==> src/rtl/alu_exec_unit.sv <==
// alu_exec_unit -- execute-stage ALU with an iterative shift-add multiplier.
//
// Purpose:
//   Executes one ALU_operation per request. Logic, add/sub, shift and
//   set-less-than ops answer one cycle after acceptance. The multiply family
//   (MUL/MULH/MULHSU/MULHU) runs a 32-step shift-add loop on operand
//   magnitudes, then applies the product sign in a single fix-up cycle.
//
// Handshake (both sides): a transfer happens on a rising clk edge where
//   valid && ready. in_ready is high only in IDLE, so a new request is never
//   taken while a result is pending. out_valid holds, with out_result and
//   out_illegal stable, until out_ready is sampled high.
//
// Ports:
//   clk          clock, rising edge
//   rst_n        asynchronous active-low reset
//   in_valid     request valid
//   in_ready     unit idle, can accept a request
//   in_op[5:0]   ALU_operation code
//   in_a, in_b   operands (rs1, rs2/immediate)
//   out_valid    result available
//   out_ready    consumer accepts the result
//   out_result   result word
//   out_illegal  op code not handled here (qualified by out_valid)
//
// Debug: the FSM state is held in the 'state' signal (type state_t).

module alu_exec_unit #(
  parameter int XLEN      = 32,
  parameter int MUL_STEPS = 32
) (
  input  logic            clk,
  input  logic            rst_n,
  input  logic            in_valid,
  output logic            in_ready,
  input  logic [5:0]      in_op,
  input  logic [XLEN-1:0] in_a,
  input  logic [XLEN-1:0] in_b,
  output logic            out_valid,
  input  logic            out_ready,
  output logic [XLEN-1:0] out_result,
  output logic            out_illegal
);

  localparam int CW = $clog2(MUL_STEPS);

  typedef enum logic [1:0] {
    S_IDLE = 2'd0,
    S_MUL  = 2'd1,
    S_FIX  = 2'd2,
    S_RESP = 2'd3
  } state_t;

  state_t              state;
  logic [CW-1:0]       cnt;
  logic [2*XLEN-1:0]   acc;
  logic [2*XLEN-1:0]   mcand;   // shifts left one place per step
  logic [XLEN-1:0]     mplier;  // shifts right; bit 0 is the current bit
  logic                neg;     // product must be negated in FIX
  logic                mul_lo;  // op was MUL: return low word

  // ---------------- single-cycle datapath ----------------
  logic [XLEN-1:0] alu_res;
  logic            alu_ill;

  always_comb begin
    alu_res = '0;
    alu_ill = 1'b0;
    case (in_op)
      6'b000000: alu_res = in_a & in_b;
      6'b000001: alu_res = in_a | in_b;
      6'b000010: alu_res = in_a + in_b;
      6'b000110: alu_res = in_a - in_b;
      6'b000111: alu_res = in_a ^ in_b;
      6'b001010: alu_res = {{(XLEN-1){1'b0}}, $signed(in_a) < $signed(in_b)};
      6'b001001: alu_res = {{(XLEN-1){1'b0}}, in_a < in_b};
      6'b001011: alu_res = in_a << in_b[4:0];
      6'b001100: alu_res = in_a >> in_b[4:0];
      6'b001101: alu_res = XLEN'($signed(in_a) >>> in_b[4:0]);
      default:   alu_ill = 1'b1;
    endcase
  end

  // ---------------- multiply set-up ----------------
  // 0100xx is the multiply family. a is signed for all but MULHU (xx=11);
  // b is signed only for MUL and MULH (xx=0x).
  logic            is_mul;
  logic            neg_a, neg_b;
  logic [XLEN-1:0] mag_a, mag_b;

  always_comb begin
    is_mul = (in_op[5:2] == 4'b0100);
    neg_a  = (in_op[1:0] != 2'b11) && in_a[XLEN-1];
    neg_b  = (in_op[1] == 1'b0) && in_b[XLEN-1];
    // Two's-complement negate; 0x80000000 maps to itself, read as 2^31.
    mag_a  = neg_a ? (~in_a + 1'b1) : in_a;
    mag_b  = neg_b ? (~in_b + 1'b1) : in_b;
  end

  logic [2*XLEN-1:0] fix_prod;
  assign fix_prod = neg ? (~acc + 1'b1) : acc;

  assign in_ready  = (state == S_IDLE);
  assign out_valid = (state == S_RESP);

  // ---------------- FSM ----------------
  always_ff @(posedge clk or negedge rst_n) begin
    if (!rst_n) begin
      state       <= S_IDLE;
      cnt         <= '0;
      acc         <= '0;
      mcand       <= '0;
      mplier      <= '0;
      neg         <= 1'b0;
      mul_lo      <= 1'b0;
      out_result  <= '0;
      out_illegal <= 1'b0;
    end else begin
      case (state)
        S_IDLE: begin
          if (in_valid) begin
            if (is_mul) begin
              acc    <= '0;
              cnt    <= '0;
              mcand  <= {{XLEN{1'b0}}, mag_a};
              mplier <= mag_b;
              neg    <= neg_a ^ neg_b;
              mul_lo <= (in_op[1:0] == 2'b00);
              state  <= S_MUL;
            end else begin
              out_result  <= alu_res;
              out_illegal <= alu_ill;
              state       <= S_RESP;
            end
          end
        end
        S_MUL: begin
          if (mplier[0]) acc <= acc + mcand;
          mcand  <= mcand << 1;
          mplier <= mplier >> 1;
          cnt    <= cnt + CW'(1);
          if (cnt == CW'(MUL_STEPS - 1)) state <= S_FIX;
        end
        S_FIX: begin
          out_result  <= mul_lo ? fix_prod[XLEN-1:0] : fix_prod[2*XLEN-1:XLEN];
          out_illegal <= 1'b0;
          state       <= S_RESP;
        end
        S_RESP: begin
          if (out_ready) state <= S_IDLE;
        end
        default: state <= S_IDLE;
      endcase
    end
  end

endmodule

==> config.mk <==
export PLATFORM = ihp-sg13g2
export DESIGN_NAME = alu_exec_unit
export DESIGN_NICKNAME = d
export VERILOG_FILES = /design/src/rtl/alu_exec_unit.sv
export SDC_FILE = /design/constraint.sdc
export NUM_CORES = 1
export LEC_CHECK = 0
export ABC_AREA = 1
export BUFFER_PORTS_ARGS = -buffer_cell sg13g2_buf_4
export CORE_ASPECT_RATIO = 0.7
export CORE_UTILIZATION = 38
export CTS_BUF_LIST = sg13g2_buf_16
export CTS_CLUSTER_DIAMETER = 100
export DETAILED_ROUTE_END_ITERATION = 12
export HOLD_SLACK_MARGIN = 0.05
export PLACE_DENSITY_LB_ADDON = 0.3
export SKIP_CTS_REPAIR_TIMING = 1
export SLEW_MARGIN = 20
export SYNTH_ARGS = -nofsm -noshare
export SYNTH_HDL_FRONTEND = slang
export SYNTH_SLANG_ARGS = --single-unit
==> constraint.sdc <==
create_clock -name clk -period 5.4 [get_ports clk]
set_input_delay 1.35 -clock clk [delete_from_list [all_inputs] [get_ports clk]]
set_output_delay 1.35 -clock clk [all_outputs]
set_load 0.02 [all_outputs]
==> ihp-sg13g2_excerpts/config.mk <==
# Some lines of ihp-sg13g2/config.mk
# A value set with ?= is a default, which the design's own settings replace.
export DONT_USE_CELLS += \
sg13g2_lgcp_1 \
sg13g2_sighold \
sg13g2_slgcp_1 \
sg13g2_dfrbp_2
export IO_PLACER_V ?= Metal2
export IO_PLACER_H ?= Metal3
export CORE_MARGIN ?= 17.5
export PLACE_DENSITY ?= 0.65
export MIN_ROUTING_LAYER    ?= Metal2
export MAX_ROUTING_LAYER    ?= Metal5
==> ihp-sg13g2_excerpts/tech.lef <==
# Some lines of ihp-sg13g2/lef/sg13g2_tech.lef
LAYER Metal2
  TYPE ROUTING ;
  DIRECTION VERTICAL ;
  PITCH 0.48 ;
  WIDTH 0.20 ;
END Metal2
LAYER Metal3
  TYPE ROUTING ;
  DIRECTION HORIZONTAL ;
  PITCH 0.42 ;
  WIDTH 0.20 ;
END Metal3
LAYER Metal4
  TYPE ROUTING ;
  DIRECTION VERTICAL ;
  PITCH 0.48 ;
  WIDTH 0.20 ;
END Metal4
LAYER Metal5
  TYPE ROUTING ;
  DIRECTION HORIZONTAL ;
  PITCH 0.42 ;
  WIDTH 0.20 ;
END Metal5
# Some lines of ihp-sg13g2/lef/sg13g2_stdcell.lef
SITE CoreSite
  CLASS CORE ;
  SIZE 0.48 BY 3.78 ;
END CoreSite
==> ihp-sg13g2_excerpts/setRC.tcl <==
# Some lines of ihp-sg13g2/setRC.tcl
# kohm/um and pF/um, for estimates until the routed wires are extracted.
set_layer_rc -layer Metal2 -resistance 2.53519E-03 -capacitance 1.69121E-04
set_layer_rc -layer Metal3 -resistance 1.54329E-03 -capacitance 1.82832E-04
set_layer_rc -layer Metal4 -resistance 6.31424E-04 -capacitance 1.66454E-04
set_layer_rc -layer Metal5 -resistance 6.84051E-04 -capacitance 8.57431E-05
set_wire_rc -signal -resistance 2.07259E-03 -capacitance 1.73072E-04
set_wire_rc -clock -resistance 2.48603E-03 -capacitance 1.44812E-04
==> ihp-sg13g2_excerpts/cells.lib <==
/* Excerpt of the cell library that the flow read, with its values unchanged. Cells: for some kinds
   of gate, the type with the most total area after synthesis of the first run. It also covers part
   of the worst setup path after synthesis of the first run. Some of that path's arcs have their
   delay table, with only the index points near the path's slews and loads. Other cells, attributes
   and tables are omitted. */
/* ihp-sg13g2/lib/sg13g2_stdcell_typ_1p20V_25C.lib */
library (sg13g2_stdcell_typ_1p20V_25C) {
  delay_model : table_lookup;
  capacitive_load_unit (1,pf);
  leakage_power_unit : "1pW";
  time_unit : "1ns";
  voltage_unit : "1V";
  nom_temperature : 25;
  nom_voltage : 1.2;
  operating_conditions (sg13g2_stdcell_typ_1p20V_25C) {
    process : 1;
    temperature : 25;
    voltage : 1.2;
  }
  lu_table_template (TIMING_DELAY_7x7ds1) {
    variable_1 : input_net_transition;
    variable_2 : total_output_net_capacitance;
  }
  cell (sg13g2_buf_8) {
    area : 23.5872;
    pin (X) {
      direction : "output";
      function : "A";
      timing () {
        related_pin : "A";
        timing_sense : positive_unate;
        timing_type : combinational;
        cell_fall (TIMING_DELAY_7x7ds1) {
          index_1 ("0.0186, 0.0966, 0.174");
          index_2 ("0.001, 0.1872");
          values ( \
            "0.0630408, 0.128584", \
            "0.100198, 0.166951", \
            "0.124937, 0.193854" \
          );
        }
      }
    }
    pin (A) {
      direction : "input";
      capacitance : 0.00856578;
      rise_capacitance : 0.00870885;
      fall_capacitance : 0.00842272;
    }
  }
  cell (sg13g2_dfrbpq_1) {
    area : 48.9888;
    cell_leakage_power : 510.516;
    pin (Q) {
      direction : "output";
      function : "IQ";
    }
    pin (CLK) {
      direction : "input";
      capacitance : 0.00276968;
      rise_capacitance : 0.00296935;
      fall_capacitance : 0.00253673;
    }
    pin (D) {
      direction : "input";
      capacitance : 0.00141962;
      rise_capacitance : 0.00140953;
      fall_capacitance : 0.00142972;
    }
    pin (RESET_B) {
      direction : "input";
      capacitance : 0.00508666;
      rise_capacitance : 0.00509659;
      fall_capacitance : 0.00507838;
    }
    ff (IQ,IQN) {
      clear : "RESET_B'";
      clocked_on : "CLK";
      next_state : "D";
    }
  }
  cell (sg13g2_inv_1) {
    area : 5.4432;
    pin (Y) {
      direction : "output";
      function : "!(A)";
      timing () {
        related_pin : "A";
        timing_sense : negative_unate;
        timing_type : combinational;
        cell_fall (TIMING_DELAY_7x7ds1) {
          index_1 ("0.0186, 0.0966");
          index_2 ("0.001, 0.0234");
          values ( \
            "0.0198838, 0.0721482", \
            "0.0396842, 0.11785" \
          );
        }
      }
    }
    pin (A) {
      direction : "input";
      capacitance : 0.00286745;
      rise_capacitance : 0.0029192;
      fall_capacitance : 0.00281571;
    }
  }
  cell (sg13g2_nand2_1) {
    area : 7.2576;
    cell_leakage_power : 81.2456;
    pin (Y) {
      direction : "output";
      function : "!(A*B)";
      timing () {
        related_pin : "A";
        timing_sense : negative_unate;
        timing_type : combinational;
        cell_rise (TIMING_DELAY_7x7ds1) {
          index_1 ("0.0186, 0.0966, 0.174");
          index_2 ("0.001, 0.0234");
          values ( \
            "0.022718, 0.0868603", \
            "0.0437056, 0.129513", \
            "0.0541793, 0.163308" \
          );
        }
      }
    }
    pin (A) {
      direction : "input";
      capacitance : 0.00288593;
      rise_capacitance : 0.00292764;
      fall_capacitance : 0.00284422;
    }
    pin (B) {
      direction : "input";
      capacitance : 0.00297812;
      rise_capacitance : 0.00309603;
      fall_capacitance : 0.0028602;
    }
  }
  cell (sg13g2_nand3_1) {
    area : 9.072;
    pin (Y) {
      direction : "output";
      function : "!(A*B*C)";
      timing () {
        related_pin : "A";
        timing_sense : negative_unate;
        timing_type : combinational;
        cell_fall (TIMING_DELAY_7x7ds1) {
          index_1 ("0.0186, 0.0966");
          index_2 ("0.001, 0.0234");
          values ( \
            "0.0439296, 0.180243", \
            "0.0694206, 0.217081" \
          );
        }
      }
    }
    pin (A) {
      direction : "input";
      capacitance : 0.00287977;
      rise_capacitance : 0.00291574;
      fall_capacitance : 0.0028438;
    }
    pin (B) {
      direction : "input";
      capacitance : 0.00300949;
      rise_capacitance : 0.00311491;
      fall_capacitance : 0.00290407;
    }
    pin (C) {
      direction : "input";
      capacitance : 0.00297917;
      rise_capacitance : 0.00310025;
      fall_capacitance : 0.00285809;
    }
  }
  cell (sg13g2_nor2_2) {
    area : 10.8864;
    pin (Y) {
      direction : "output";
      function : "!(A+B)";
      timing () {
        related_pin : "B";
        timing_sense : negative_unate;
        timing_type : combinational;
        cell_rise (TIMING_DELAY_7x7ds1) {
          index_1 ("0.0186, 0.0966, 0.174, 0.3294");
          index_2 ("0.001, 0.0234");
          values ( \
            "0.0310609, 0.0993172", \
            "0.0515849, 0.133242", \
            "0.062146, 0.161613", \
            "0.0767924, 0.204997" \
          );
        }
      }
    }
    pin (A) {
      direction : "input";
      capacitance : 0.00580332;
      rise_capacitance : 0.0057576;
      fall_capacitance : 0.00584904;
    }
    pin (B) {
      direction : "input";
      capacitance : 0.00560432;
      rise_capacitance : 0.00575112;
      fall_capacitance : 0.00545751;
    }
  }
  cell (sg13g2_nor3_1) {
    area : 9.072;
    pin (Y) {
      direction : "output";
      function : "!(A+B+C)";
      timing () {
        related_pin : "A";
        timing_sense : negative_unate;
        timing_type : combinational;
        cell_rise (TIMING_DELAY_7x7ds1) {
          index_1 ("0.0186, 0.0966, 0.174");
          index_2 ("0.001, 0.0234");
          values ( \
            "0.0767666, 0.275602", \
            "0.10234, 0.302984", \
            "0.117871, 0.324683" \
          );
        }
      }
    }
    pin (A) {
      direction : "input";
      capacitance : 0.00301098;
      rise_capacitance : 0.00297013;
      fall_capacitance : 0.00305182;
    }
    pin (B) {
      direction : "input";
      capacitance : 0.00302226;
      rise_capacitance : 0.00301265;
      fall_capacitance : 0.00303188;
    }
    pin (C) {
      direction : "input";
      capacitance : 0.00289876;
      rise_capacitance : 0.00297618;
      fall_capacitance : 0.00282134;
    }
  }
  cell (sg13g2_o21ai_1) {
    area : 9.072;
    cell_leakage_power : 126.64;
    pin (Y) {
      direction : "output";
      function : "!((A1+A2)*B1)";
      timing () {
        related_pin : "A2";
        timing_sense : negative_unate;
        timing_type : combinational;
        cell_rise (TIMING_DELAY_7x7ds1) {
          index_1 ("0.0186, 0.0966");
          index_2 ("0.001, 0.0234");
          values ( \
            "0.0584838, 0.216364", \
            "0.0878974, 0.251992" \
          );
        }
      }
    }
    pin (A1) {
      direction : "input";
      capacitance : 0.00337155;
      rise_capacitance : 0.00346418;
      fall_capacitance : 0.00327892;
    }
    pin (A2) {
      direction : "input";
      capacitance : 0.0033406;
      rise_capacitance : 0.00352754;
      fall_capacitance : 0.00315366;
    }
    pin (B1) {
      direction : "input";
      capacitance : 0.00320963;
      rise_capacitance : 0.00329962;
      fall_capacitance : 0.00311964;
    }
  }
}
# Word level (Yosys, flattened, before mapping)
# Index checks and enable logic that the tools add are counted.
# Widths: inputs -> output; s select.
[totals] ff_bits=202 latchBits=0 ram_bits=0 romBits=0 elab_cells=93 mem_count=0
[classes] add_sub_neg=7 mul=0 n_div=0 magnitude_cmp=2 eq_ne=21 shift=3 n_mux=30 n_bitwise=8 n_reduce_logical=13
[op_table] op="$mux 64" n=6
[op_table] op="$pmux 32 s10" n=1
[op_table] op="$pmux 64 s2" n=2
[op_table] op="$mux 32" n=7
[op_table] op="$pmux 32 s2" n=2
[op_table] op="$add 32x1->32 const B" n=2
[op_table] op="$add 64x1->64 const B" n=1
[op_table] op="$add 64x64->64" n=1
[op_table] op="$lt 32x32->1" n=2
[op_table] op="$not 32->32" n=2
[op_table] op="$not 64->64" n=1
[op_table] op="$add 32x32->32" n=1
[op_table] op="$and 32x32->32" n=1
[op_table] op="$or 32x32->32" n=1
[op_table] op="$shl 32x5->32" n=1
[op_table] op="$shr 32x5->32" n=1
[op_table] op="$sshr 32x5->32" n=1
[op_table] op="$sub 32x32->32" n=1
[op_table] op="$xor 32x32->32" n=1
[op_table] op="$eq 6x4->1 const B" n=5
[op_table] op="$eq 6x3->1 const B" n=2
[op_table] op="$reduce_and 3->1" n=4
[op_table] op="$mux 5" n=2
[op_table] op="$ne 2x2->1 const B" n=5
[op_table] op="other kinds (21)" n=31

# Longest topological paths before layout
# Gate-level depths: netlist of the first run.
[logic_depth] depth_word=6 ltp_mapped=44

# Least setup slack after synthesis of the first run
# OpenSTA, ideal clock, no wires.
[synth_path] kind="input -> register" from="input port in_a[2]" to="register mcand[31]" setup_time_ns=0.118 arrival_ns=4.342 required_ns=5.282 path_slack_ns=0.941 stages=44 cell_sequence="buf_8 > nor3_1 > nand2_2 > nor2_1 > inv_1 > nor2_1 > inv_1 > nor2_2 > nand3_1 > nor2_2 > inv_1 > nor2_1 > inv_1 > nor2_2 > nand2_2 > nor2_1 > inv_1 > nor2_1 > [8 not listed] > inv_1 > nor2_2 > inv_1 > nor2_2 > nand2_1 > nor2_2 > inv_1 > nor2_1 > inv_1 > nor2_2 > inv_1 > nor2_1 > nand2_2 > nor2_2 > nand2_2 > o21ai_1 > nand3_1 > nand2_1"
[synth_via] elab_chain_len=6
[synth_rtl] element="start, declared" line_no="37" source="input logic [XLEN-1:0] in_a,"
[synth_rtl] element="$not 32->32" line_no="96" source="mag_a = neg_a ? (~in_a + 1'b1) : in_a;"
[synth_rtl] element="$add 32x1->32" line_no="96"
[synth_rtl] element="$mux 32" line_no="96"
[synth_rtl] element="$mux 64" line_no="122" source="if (is_mul) begin"
[synth_rtl] element="$mux 64" line_no="121" source="if (in_valid) begin"
[synth_rtl] element="$pmux 64 s2" line_no="119" source="case (state)"
[synth_rtl] element="end signal, assigned" line_no="125" source="mcand <= {{XLEN{1'b0}}, mag_a};"
[synth_rtl] element="end signal, assigned" line_no="139" source="mcand <= mcand << 1;"
[synth_rtl] element="end, declared" line_no="57" source="logic [2*XLEN-1:0] mcand;"
# Every way passes these cells. The select of a mux whose other input is x is not followed.
# A chain may end at the register's enable or synchronous reset.

# Worst setup path in the final report of the first run
# Ends and elaborated chain as after synthesis.

# Cells and area after synthesis of the first run, for the excerpt's cell types
[synth_cells_by_type] lib_cell="dfrbpq_1" n=202 total_area_um2=9895.7
[synth_cells_by_type] lib_cell="nand2_1" n=686 total_area_um2=4978.7
[synth_cells_by_type] lib_cell="o21ai_1" n=411 total_area_um2=3728.6
[synth_cells_by_type] lib_cell="inv_1" n=473 total_area_um2=2574.6
[synth_cells_by_type] lib_cell="nand3_1" n=266 total_area_um2=2413.2
[synth_cells_by_type] lib_cell="buf_8" n=50 total_area_um2=1179.4
[synth_cells_by_type] lib_cell="nor3_1" n=63 total_area_um2=571.5
[synth_cells_by_type] lib_cell="nor2_2" n=24 total_area_um2=261.3
[synth_cells_by_type] lib_cell="other types (26)" n=1493 total_area_um2=14026.9
[synth_cells_by_type] lib_cell="all cells" n=3668 total_area_um2=39629.9

# Cell delays on the worst setup path before layout of the first run
# OpenSTA, ideal clock, no wires.
[synth_path_start] kind="input -> register" port_arrival_ns=1.3500
[synth_arcs] lib_cell="buf_8" pins="A -> X" edges="fall -> fall" input_slew_ns=0.0000 output_load_pF=0.0260 arc_delay_ns=0.0629
[synth_arcs] lib_cell="nor3_1" pins="A -> Y" edges="fall -> rise" input_slew_ns=0.0247 output_load_pF=0.0122 arc_delay_ns=0.1781
[synth_arcs] lib_cell="nand2_2" pins="A -> Y" edges="rise -> fall" input_slew_ns=0.1885 output_load_pF=0.0087 arc_delay_ns=0.0871
[synth_arcs] lib_cell="nor2_1" pins="B -> Y" edges="fall -> rise" input_slew_ns=0.0656 output_load_pF=0.0029 arc_delay_ns=0.0612
[synth_arcs] lib_cell="inv_1" pins="A -> Y" edges="rise -> fall" input_slew_ns=0.0521 output_load_pF=0.0087 arc_delay_ns=0.0503
[synth_arcs] lib_cell="nor2_1" pins="B -> Y" edges="fall -> rise" input_slew_ns=0.0389 output_load_pF=0.0064 arc_delay_ns=0.0744
[synth_arcs] lib_cell="inv_1" pins="A -> Y" edges="rise -> fall" input_slew_ns=0.0745 output_load_pF=0.0083 arc_delay_ns=0.0572
[synth_arcs] lib_cell="nor2_2" pins="B -> Y" edges="fall -> rise" input_slew_ns=0.0418 output_load_pF=0.0116 arc_delay_ns=0.0714
[synth_arcs] lib_cell="nand3_1" pins="A -> Y" edges="rise -> fall" input_slew_ns=0.0688 output_load_pF=0.0113 arc_delay_ns=0.1267
[synth_arcs] lib_cell="nor2_2" pins="B -> Y" edges="fall -> rise" input_slew_ns=0.1214 output_load_pF=0.0064 arc_delay_ns=0.0762
[synth_arcs] lib_cell="inv_1" pins="A -> Y" edges="rise -> fall" input_slew_ns=0.0623 output_load_pF=0.0057 arc_delay_ns=0.0450
[synth_arcs] lib_cell="nor2_1" pins="B -> Y" edges="fall -> rise" input_slew_ns=0.0321 output_load_pF=0.0064 arc_delay_ns=0.0721
[synth_arcs] lib_cell="[20 not listed]"
[synth_arcs] lib_cell="inv_1" pins="A -> Y" edges="rise -> fall" input_slew_ns=0.0554 output_load_pF=0.0057 arc_delay_ns=0.0427
[synth_arcs] lib_cell="nor2_1" pins="B -> Y" edges="fall -> rise" input_slew_ns=0.0308 output_load_pF=0.0064 arc_delay_ns=0.0717
[synth_arcs] lib_cell="inv_1" pins="A -> Y" edges="rise -> fall" input_slew_ns=0.0731 output_load_pF=0.0083 arc_delay_ns=0.0567
[synth_arcs] lib_cell="nor2_2" pins="B -> Y" edges="fall -> rise" input_slew_ns=0.0416 output_load_pF=0.0064 arc_delay_ns=0.0547
[synth_arcs] lib_cell="inv_1" pins="A -> Y" edges="rise -> fall" input_slew_ns=0.0485 output_load_pF=0.0057 arc_delay_ns=0.0405
[synth_arcs] lib_cell="nor2_1" pins="B -> Y" edges="fall -> rise" input_slew_ns=0.0295 output_load_pF=0.0115 arc_delay_ns=0.1013
[synth_arcs] lib_cell="nand2_2" pins="A -> Y" edges="rise -> fall" input_slew_ns=0.1127 output_load_pF=0.0113 arc_delay_ns=0.0796
[synth_arcs] lib_cell="nor2_2" pins="B -> Y" edges="fall -> rise" input_slew_ns=0.0611 output_load_pF=0.0115 arc_delay_ns=0.0775
[synth_arcs] lib_cell="nand2_2" pins="A -> Y" edges="rise -> fall" input_slew_ns=0.0712 output_load_pF=0.0090 arc_delay_ns=0.0620
[synth_arcs] lib_cell="o21ai_1" pins="A2 -> Y" edges="fall -> rise" input_slew_ns=0.0481 output_load_pF=0.0029 arc_delay_ns=0.0833
[synth_arcs] lib_cell="nand3_1" pins="A -> Y" edges="rise -> fall" input_slew_ns=0.0698 output_load_pF=0.0028 arc_delay_ns=0.0725
[synth_arcs] lib_cell="nand2_1" pins="A -> Y" edges="fall -> rise" input_slew_ns=0.0573 output_load_pF=0.0014 arc_delay_ns=0.0345
[synth_path_end] arrival_ns=4.3418 required_ns=5.2824 path_slack_ns=0.9406

==> results of run 1 <==
==> worst max-delay path: cells and delay by family <==
kind | cells | cell delay [ps]
compound gates | 1 | 90
buf+inv | 15 | 1000
simple gates | 29 | 2630
==> synthesized netlist by cell type, types with 19 or more instances <==
cell and number:
nor3_1 63, mux2_1 22, inv_1 473, nand4_1 22, nor2_1 388, dfrbpq_1 202, nand2_1 686, o21ai_1 411
buf_8 50, a221oi_1 28, nand2_2 19, xnor2_1 24, buf_1 180, nor2b_1 52, nand3b_1 45, nand2b_1 71
a21o_1 51, a21oi_1 359, a22oi_1 103, and2_1 25, buf_4 33, nor2_2 24, nand3_1 266
==> routing by layer <==
metal	wire length, um	GRT usage (%)	share of wire, %
Metal4	6530	0.274	5.4
Metal5	1410	0.283	1.2
Metal2	48400	23.1	40
Metal3	63700	23.2	53
==> power by group through the flow <==
| stage | Combinational (mW) | Sequential, mW | Clock (mW) |
|---|---|---|---|
| 2_1_floorplan | 2.45 | 3.05 | 0 |
| 3_3_place_gp | 3.30 | 3.21 | 0 |
| 3_5_place_dp | 3.33 | 3.21 | 0 |
| 4_1_cts | 3.34 | 3.19 | 1.39 |
| 5_1_grt | 3.79 | 3.25 | 1.44 |
| 6_report | 3.41 | 3.19 | 1.39 |
==> state kept, by name, indices dropped and copies added, names as in the netlist <==
signal and flops:
mplier 32, mcand 64, mul_lo 1, acc 64, out_illegal 1, out_result 32
state 2, cnt 5, neg 1
==> through the flow <==
step / instance area [um^2] / utilization [%]
after floorplan: 39600 / -
after global placement: 39800 / 38.5
after detailed placement: 39800 / 38.5
after CTS: 41400 / 40.0
after global routing: 41400 / 40.0
final: 41400 / 40.0
==> kinds of logic after synthesis <==
kind of cell	count (synthesis)
muxes	22
buffers and inverters	766
AOI/OAI and AO/OA	953
xor gates and xnor gates	29
and+or+nand+nor	1696
DFF	202
==> path summary, 6_finish.rpt <==
check | start | to | slack [ps] | cells past startpoint
worst min-delay path | out_result[12] | out_result[12] | 300 | 2
max in group asynchronous | rst_n | out_result[15] | 3050 | 5
worst max register to register | acc[1] | out_result[28] | 620 | 35
worst min register to register | out_result[12] | out_result[12] | 300 | 2
worst max-delay path | in_a[2] | mcand[31] | 450 | 45
min in group asynchronous | rst_n | acc[62] | 1460 | 2
==> area by class of cell <==
| class | instances | share of cell area, % |
|---|---|---|
| multi-input cells | 2700 | 57.6 |
| flip-flops and latches | 202 | 23.9 |
| repair buffers | 362 | 8.26 |
| inverters | 489 | 6.52 |
| clock buffers | 33 | 3.62 |
| clock inverters | 3 | 0.0570 |
==> reports/qor.txt, run 1 <==
Outcome: finished, final reports clean
Via count: 24989
Total power: 7.99 mW
Main synth FF type: dfrbpq_1
CTS Buf Count: 31
Mapped Area: 0.0396 mm^2
Comb pwr share: 42.6%
Crit end category: register
Tap Count: 0
Most frequent cells in the layout: 686 x nand2_1, 474 x inv_1, 411 x o21ai_1, 388 x nor2_1, 359 x a21oi_1
CP max FO: 8
Setup TNS: 0 ps
Hold Path Class: register to register
Buffers on Ports: 108
Setup ws final: 454 ps
Flop pwr share: 40.0%
Synth Register Bits: 202
Final Skew: 7.77 ps
Die height: 305 um
Xor and xnor area share after synthesis: 1.06%
Yosys top cell area share: 25.0%
Most Frequent Cell on Critical Path: inv_1
Non-Filler Instances: 3789
Pin count of the biggest net entering global routing: 9
Setup CP Type: primary input to register
Synth area leader: dfrbpq_1
Net Switching: 3.13 mW
Area of the multi-input gates: 0.0239 mm^2
Setup crit start kind: primary input
Final GP Congestion: 0.611
Fin nets: 3860
Vias/cell: 6.60
# IOs: 109
Final Max Tran Viols: 0
Core Region: 0.103 mm^2
Clock sinks: 202
Ranking of synthesized cells by area: dfrbpq_1 25%, nand2_1 13%, o21ai_1 9.4%
Site row count: 71
Slew Limit Headroom: 76.4%
ANT nets after route: 0
Register Area: 0.00990 mm^2
Worst VDD drop: 4.31 mV
Final hold viol count: 0
Max-fanout violation count: 0
Leak: 4000 nW
Fraction of layout cells with a size suffix above 1: 5.62%
Antenna violations before repair: 0
Worst skew pair latency: 260 ps
Worst-path clk slew: 30 ps
Final period util: 91.6%
Setup WS pre-CTS: 186 ps
Vias in the first global route: 24756
Post-synthesis mux area share: 1.01%
Final WL: 120 mm
Avg Inst Size Synth: 10.8 um^2
Unrepaired setup endpoints after global routing: false
Crit-path slowest cell: nor3_2
Clk network pwr share: 17.4%
Data arrival time of the critical path: 5080 ps
Overall global routing resource usage: 11.8%
Simple-Gate Fraction of Synth Area: 34.9%
Depth of the CTS H-tree: 2
Largest family of logic cells by synthesized area: simple AND/OR/NAND/NOR gates
Worst Path Required: 5540 ps
Drt initial violations: 1911
Clock Tree Root: buf_16
Crit path time final: 4950 ps
Critical path's largest stage delay: 140 ps
Internal cell power: 4.85 mW
CTS tree: built
Placed Cells: 3751
Register area share after synthesis: 25.0%
Most common cell after layout, fill and taps aside: nand2_1
Max-cap viol count: 0
Post-synth net total: 3742
Number of fill cells in the layout: 6929
Setup violators final: 0
Synth cell types: 34
Layout area overhead: 4.42%
Die ar.: 0.128 mm^2
Routed wire per std cell: 31.7 um
Fmax: 0.202 GHz
Drt drc: 0
Clock Tree Buf Depth: 3
Global-route wire length before repair: 175 mm
Power density cells: 193 mW/mm^2
ANT cells: 0
Net Sw Frac: 39.2%
Remaining Overflow, GRT: 0
Die Wd: 421 um
Detailed placement HPWL: 101 mm
Syn Inst Count: 3668
Drt first pass iters: 5
Initial Utilization: 38.3%
Slew @ Worst Pin: 591 ps
Post-synthesis compound-gate area fraction: 23.1%
Syn. warnings: 1
Worst hold slack: 298 ps
Power figures use the tool's default switching activity.
==> run 2, diff against run 1 <==
ABC_AREA = default   (was 1)
==> reports/qor.txt, run 2 <==
Outcome: finished, final reports clean (unchanged)
Syn. warnings: 1 (unchanged)
Depth of the CTS H-tree: 2 (unchanged)
Worst VDD drop: 7.04 mV (was 4.31 mV)
Mapped Area: 0.0416 mm^2 (was 0.0396 mm^2)
Largest family of logic cells by synthesized area: simple AND/OR/NAND/NOR gates (unchanged)
# IOs: 109 (unchanged)
Hold EP: out_result[14] (was out_result[12])
ANT cells: 0 (unchanged)
Final Skew: 8.34 ps (was 7.77 ps)
Buffers on Ports: 108 (unchanged)
Setup WS pre-CTS: 901 ps (was 186 ps)
Syn Inst Count: 3499 (was 3668)
Clock sinks: 202 (unchanged)
CTS Buf Count: 33 (was 31)
CTS tree: built (unchanged)
Final GP Congestion: 0.593 (was 0.611)
Setup TNS: 0 ps (unchanged)
Drt drc: 0 (unchanged)
Clock Tree Buf Depth: 3 (unchanged)
Synth Register Bits: 202 (unchanged)
Final Util: 40.8% (was 40.0%)
Fmax: 0.232 GHz (was 0.202 GHz)
Avg Inst Size Synth: 11.9 um^2 (was 10.8 um^2)
Drt initial violations: 1552 (was 1911)
Simple-Gate Fraction of Synth Area: 25.5% (was 34.9%)
Crit path time final: 4300 ps (was 4950 ps)
Slew Limit Headroom: 64.6% (was 76.4%)
Design area: 0.0439 mm^2 (was 0.0414 mm^2)
Synth cell types: 35 (was 34)
Xor and xnor area share after synthesis: 9.39% (was 1.06%)
Drt first pass iters: 5 (unchanged)
Via count: 24673 (was 24989)
Most frequent cells in the layout: 414 x o21ai_1, 387 x nor2_1, 345 x nand2_1, 342 x buf_1, 212 x a21oi_1 (was 686 x nand2_1, 474 x inv_1, 411 x o21ai_1, 388 x nor2_1, 359 x a21oi_1)
Final Max Tran Viols: 0 (unchanged)
Setup slack, reg-to-reg: 1700 ps (was 620 ps)
Worst skew pair latency: 260 ps (about the same)
Number of fill cells in the layout: 6985 (was 6929)
Post-synthesis mux area share: 5.78% (was 1.01%)
Synth area leader: dfrbpq_1 (unchanged)
ANT nets after route: 0 (unchanged)
DP Area: 0.0422 mm^2 (was 0.0398 mm^2)
Routed wire per std cell: 34.7 um (was 31.7 um)
Die Wd: 430 um (was 421 um)
Ranking of synthesized cells by area: dfrbpq_1 24%, o21ai_1 9.0%, buf_1 7.4% (was dfrbpq_1 25%, nand2_1 13%, o21ai_1 9.4%)
Register Area: 0.00990 mm^2 (unchanged)
Leak: 4150 nW (was 4000 nW)
Initial Utilization: 38.7% (was 38.3%)
Most numerous cell in the Yosys netlist: buf_1 (was nand2_1)
Power density cells: 190 mW/mm^2 (was 193 mW/mm^2)
Tap Count: 0 (unchanged)
Antenna violations before repair: 0 (unchanged)
Layout area overhead: 5.51% (was 4.42%)
Max-fanout violation count: 0 (unchanged)
Top flop regs: acc: 64 flops, mcand: 64 flops (unchanged)
Post-synthesis compound-gate area fraction: 24.9% (was 23.1%)
Setup crit start kind: primary input (unchanged)
Commonest cells post-synth: 426 x buf_1, 414 x o21ai_1, 387 x nor2_1 (was 686 x nand2_1, 473 x inv_1, 411 x o21ai_1)
Reg2reg start: acc[2] (was acc[1])
Overall global routing resource usage: 11.5% (was 11.8%)
Setup violators final: 0 (unchanged)
Final WL: 123 mm (was 120 mm)
Main synth FF type: dfrbpq_1 (unchanged)
Final period util: 79.7% (was 91.6%)
Vias in the first global route: 25200 (was 24756)
Worst hold start: out_result[14] (was out_result[12])
Clock Tree Root: buf_16 (unchanged)
Fin nets: 3603 (was 3860)
Max-cap viol count: 0 (unchanged)
Yosys top cell area share: 23.8% (was 25.0%)
Data arrival time of the critical path: 4420 ps (was 5080 ps)
Fraction of layout cells with a size suffix above 1: 4.44% (was 5.62%)
Site row count: 72 (was 71)
Die height: 312 um (was 305 um)
Die ar.: 0.134 mm^2 (was 0.128 mm^2)
CP max FO: 8 (unchanged)
Reg2reg path depth: 16 (was 35)
Unrepaired setup endpoints after global routing: false (unchanged)
Post-synth net total: 3573 (was 3742)
Worst R2R End: out_result[31] (was out_result[28])
Register area share after synthesis: 23.8% (was 25.0%)
Setup ws final: 1100 ps (was 454 ps)
Global-route wire length before repair: 180 mm (was 175 mm)
Worst setup path start: in_a[0] (was in_a[2])
Remaining Overflow, GRT: 0 (unchanged)
Final hold viol count: 0 (unchanged)
Worst-path clk slew: 30 ps (about the same)
Crit end category: register (unchanged)
Hold Crit Depth: 2 (unchanged)
Slew @ Worst Pin: 889 ps (was 591 ps)
Most common cell after layout, fill and taps aside: o21ai_1 (was nand2_1)
Setup CP Type: primary input to register (unchanged)
Area of the multi-input gates: 0.0273 mm^2 (was 0.0239 mm^2)
Pin count of the biggest net entering global routing: 9 (unchanged)
Hold Path Class: register to register (unchanged)
Worst Path Required: 5510 ps (was 5540 ps)
Core Region: 0.108 mm^2 (was 0.103 mm^2)
Vias/cell: 6.98 (was 6.60)
Detailed placement HPWL: 102 mm (was 101 mm)
==> run 2: worst max-delay path, stage by stage <==
cell      delay [ps]
buf_4             70
buf_1            170
a21oi_1          100
o21ai_1          180
a221oi_1         170
nor2_1           170
nor3_1           100
nor4_1           200
buf_1            260
a221oi_1         140
nor4_1           400
nand3_1          250
nand4_1           90
nand3_1          290
buf_1            160
o21ai_1          100
nand3_1          100
a221oi_1         130
==> run 2: cell type report <==
| type | count | area share, % |
|---|---|---|
| clock buffers | 36 | 3.72 |
| clock inverters | 3 | 0.0414 |
| inverters | 183 | 2.27 |
| multi-input cells | 2657 | 62.1 |
| flip-flops and latches | 202 | 22.6 |
| repair buffers | 452 | 9.27 |
==> run 2: cells by family after synthesis <==
group | Yosys count
AO/OA/AOI/OAI | 1003
XOR/XNOR | 269
buffers and inverters | 640
flip-flops | 202
multiplexers | 128
AND/OR/NAND/NOR | 1257
==> run 2: how the worst max path moves through the flow <==
stage                      to
2_1_floorplan       mcand[30]
4_1_cts             mcand[31]
5_1_grt             mcand[31]
3_5_place_dp        mcand[31]
3_3_place_gp        mcand[31]
6_report       out_result[30]
==> run 2: where the power goes <==
| group | internal [mW] | switching (mW) | total [mW] |
|---|---|---|---|
| registers | 2.85 | 0.489 | 3.34 |
| clock network | 0.971 | 0.512 | 1.49 |
| logic | 1.34 | 2.18 | 3.52 |
==> run 2: routing by layer <==
metal,wire length (um),share of wire (%),GRT usage (%),up-vias
Metal5,2710,2.2,0.789,-
Metal3,66700,54,23.3,739
Metal4,4470,3.6,0.211,92
Metal1,-,-,-,12142
Metal2,48700,40,21.3,11700
==> run 2: through the flow <==
| stage | std cells | total power, mW | hold WS (ps) |
|---|---|---|---|
| 2_1_floorplan | 3499 | 5.71 | 278 |
| 3_3_place_gp | 3494 | 6.76 | 279 |
| 3_5_place_dp | 3494 | 6.79 | 282 |
| 4_1_cts | 3533 | 8.28 | 291 |
| 5_1_grt | 3533 | 8.79 | 306 |
| 6_report | 3533 | 8.35 | 285 |
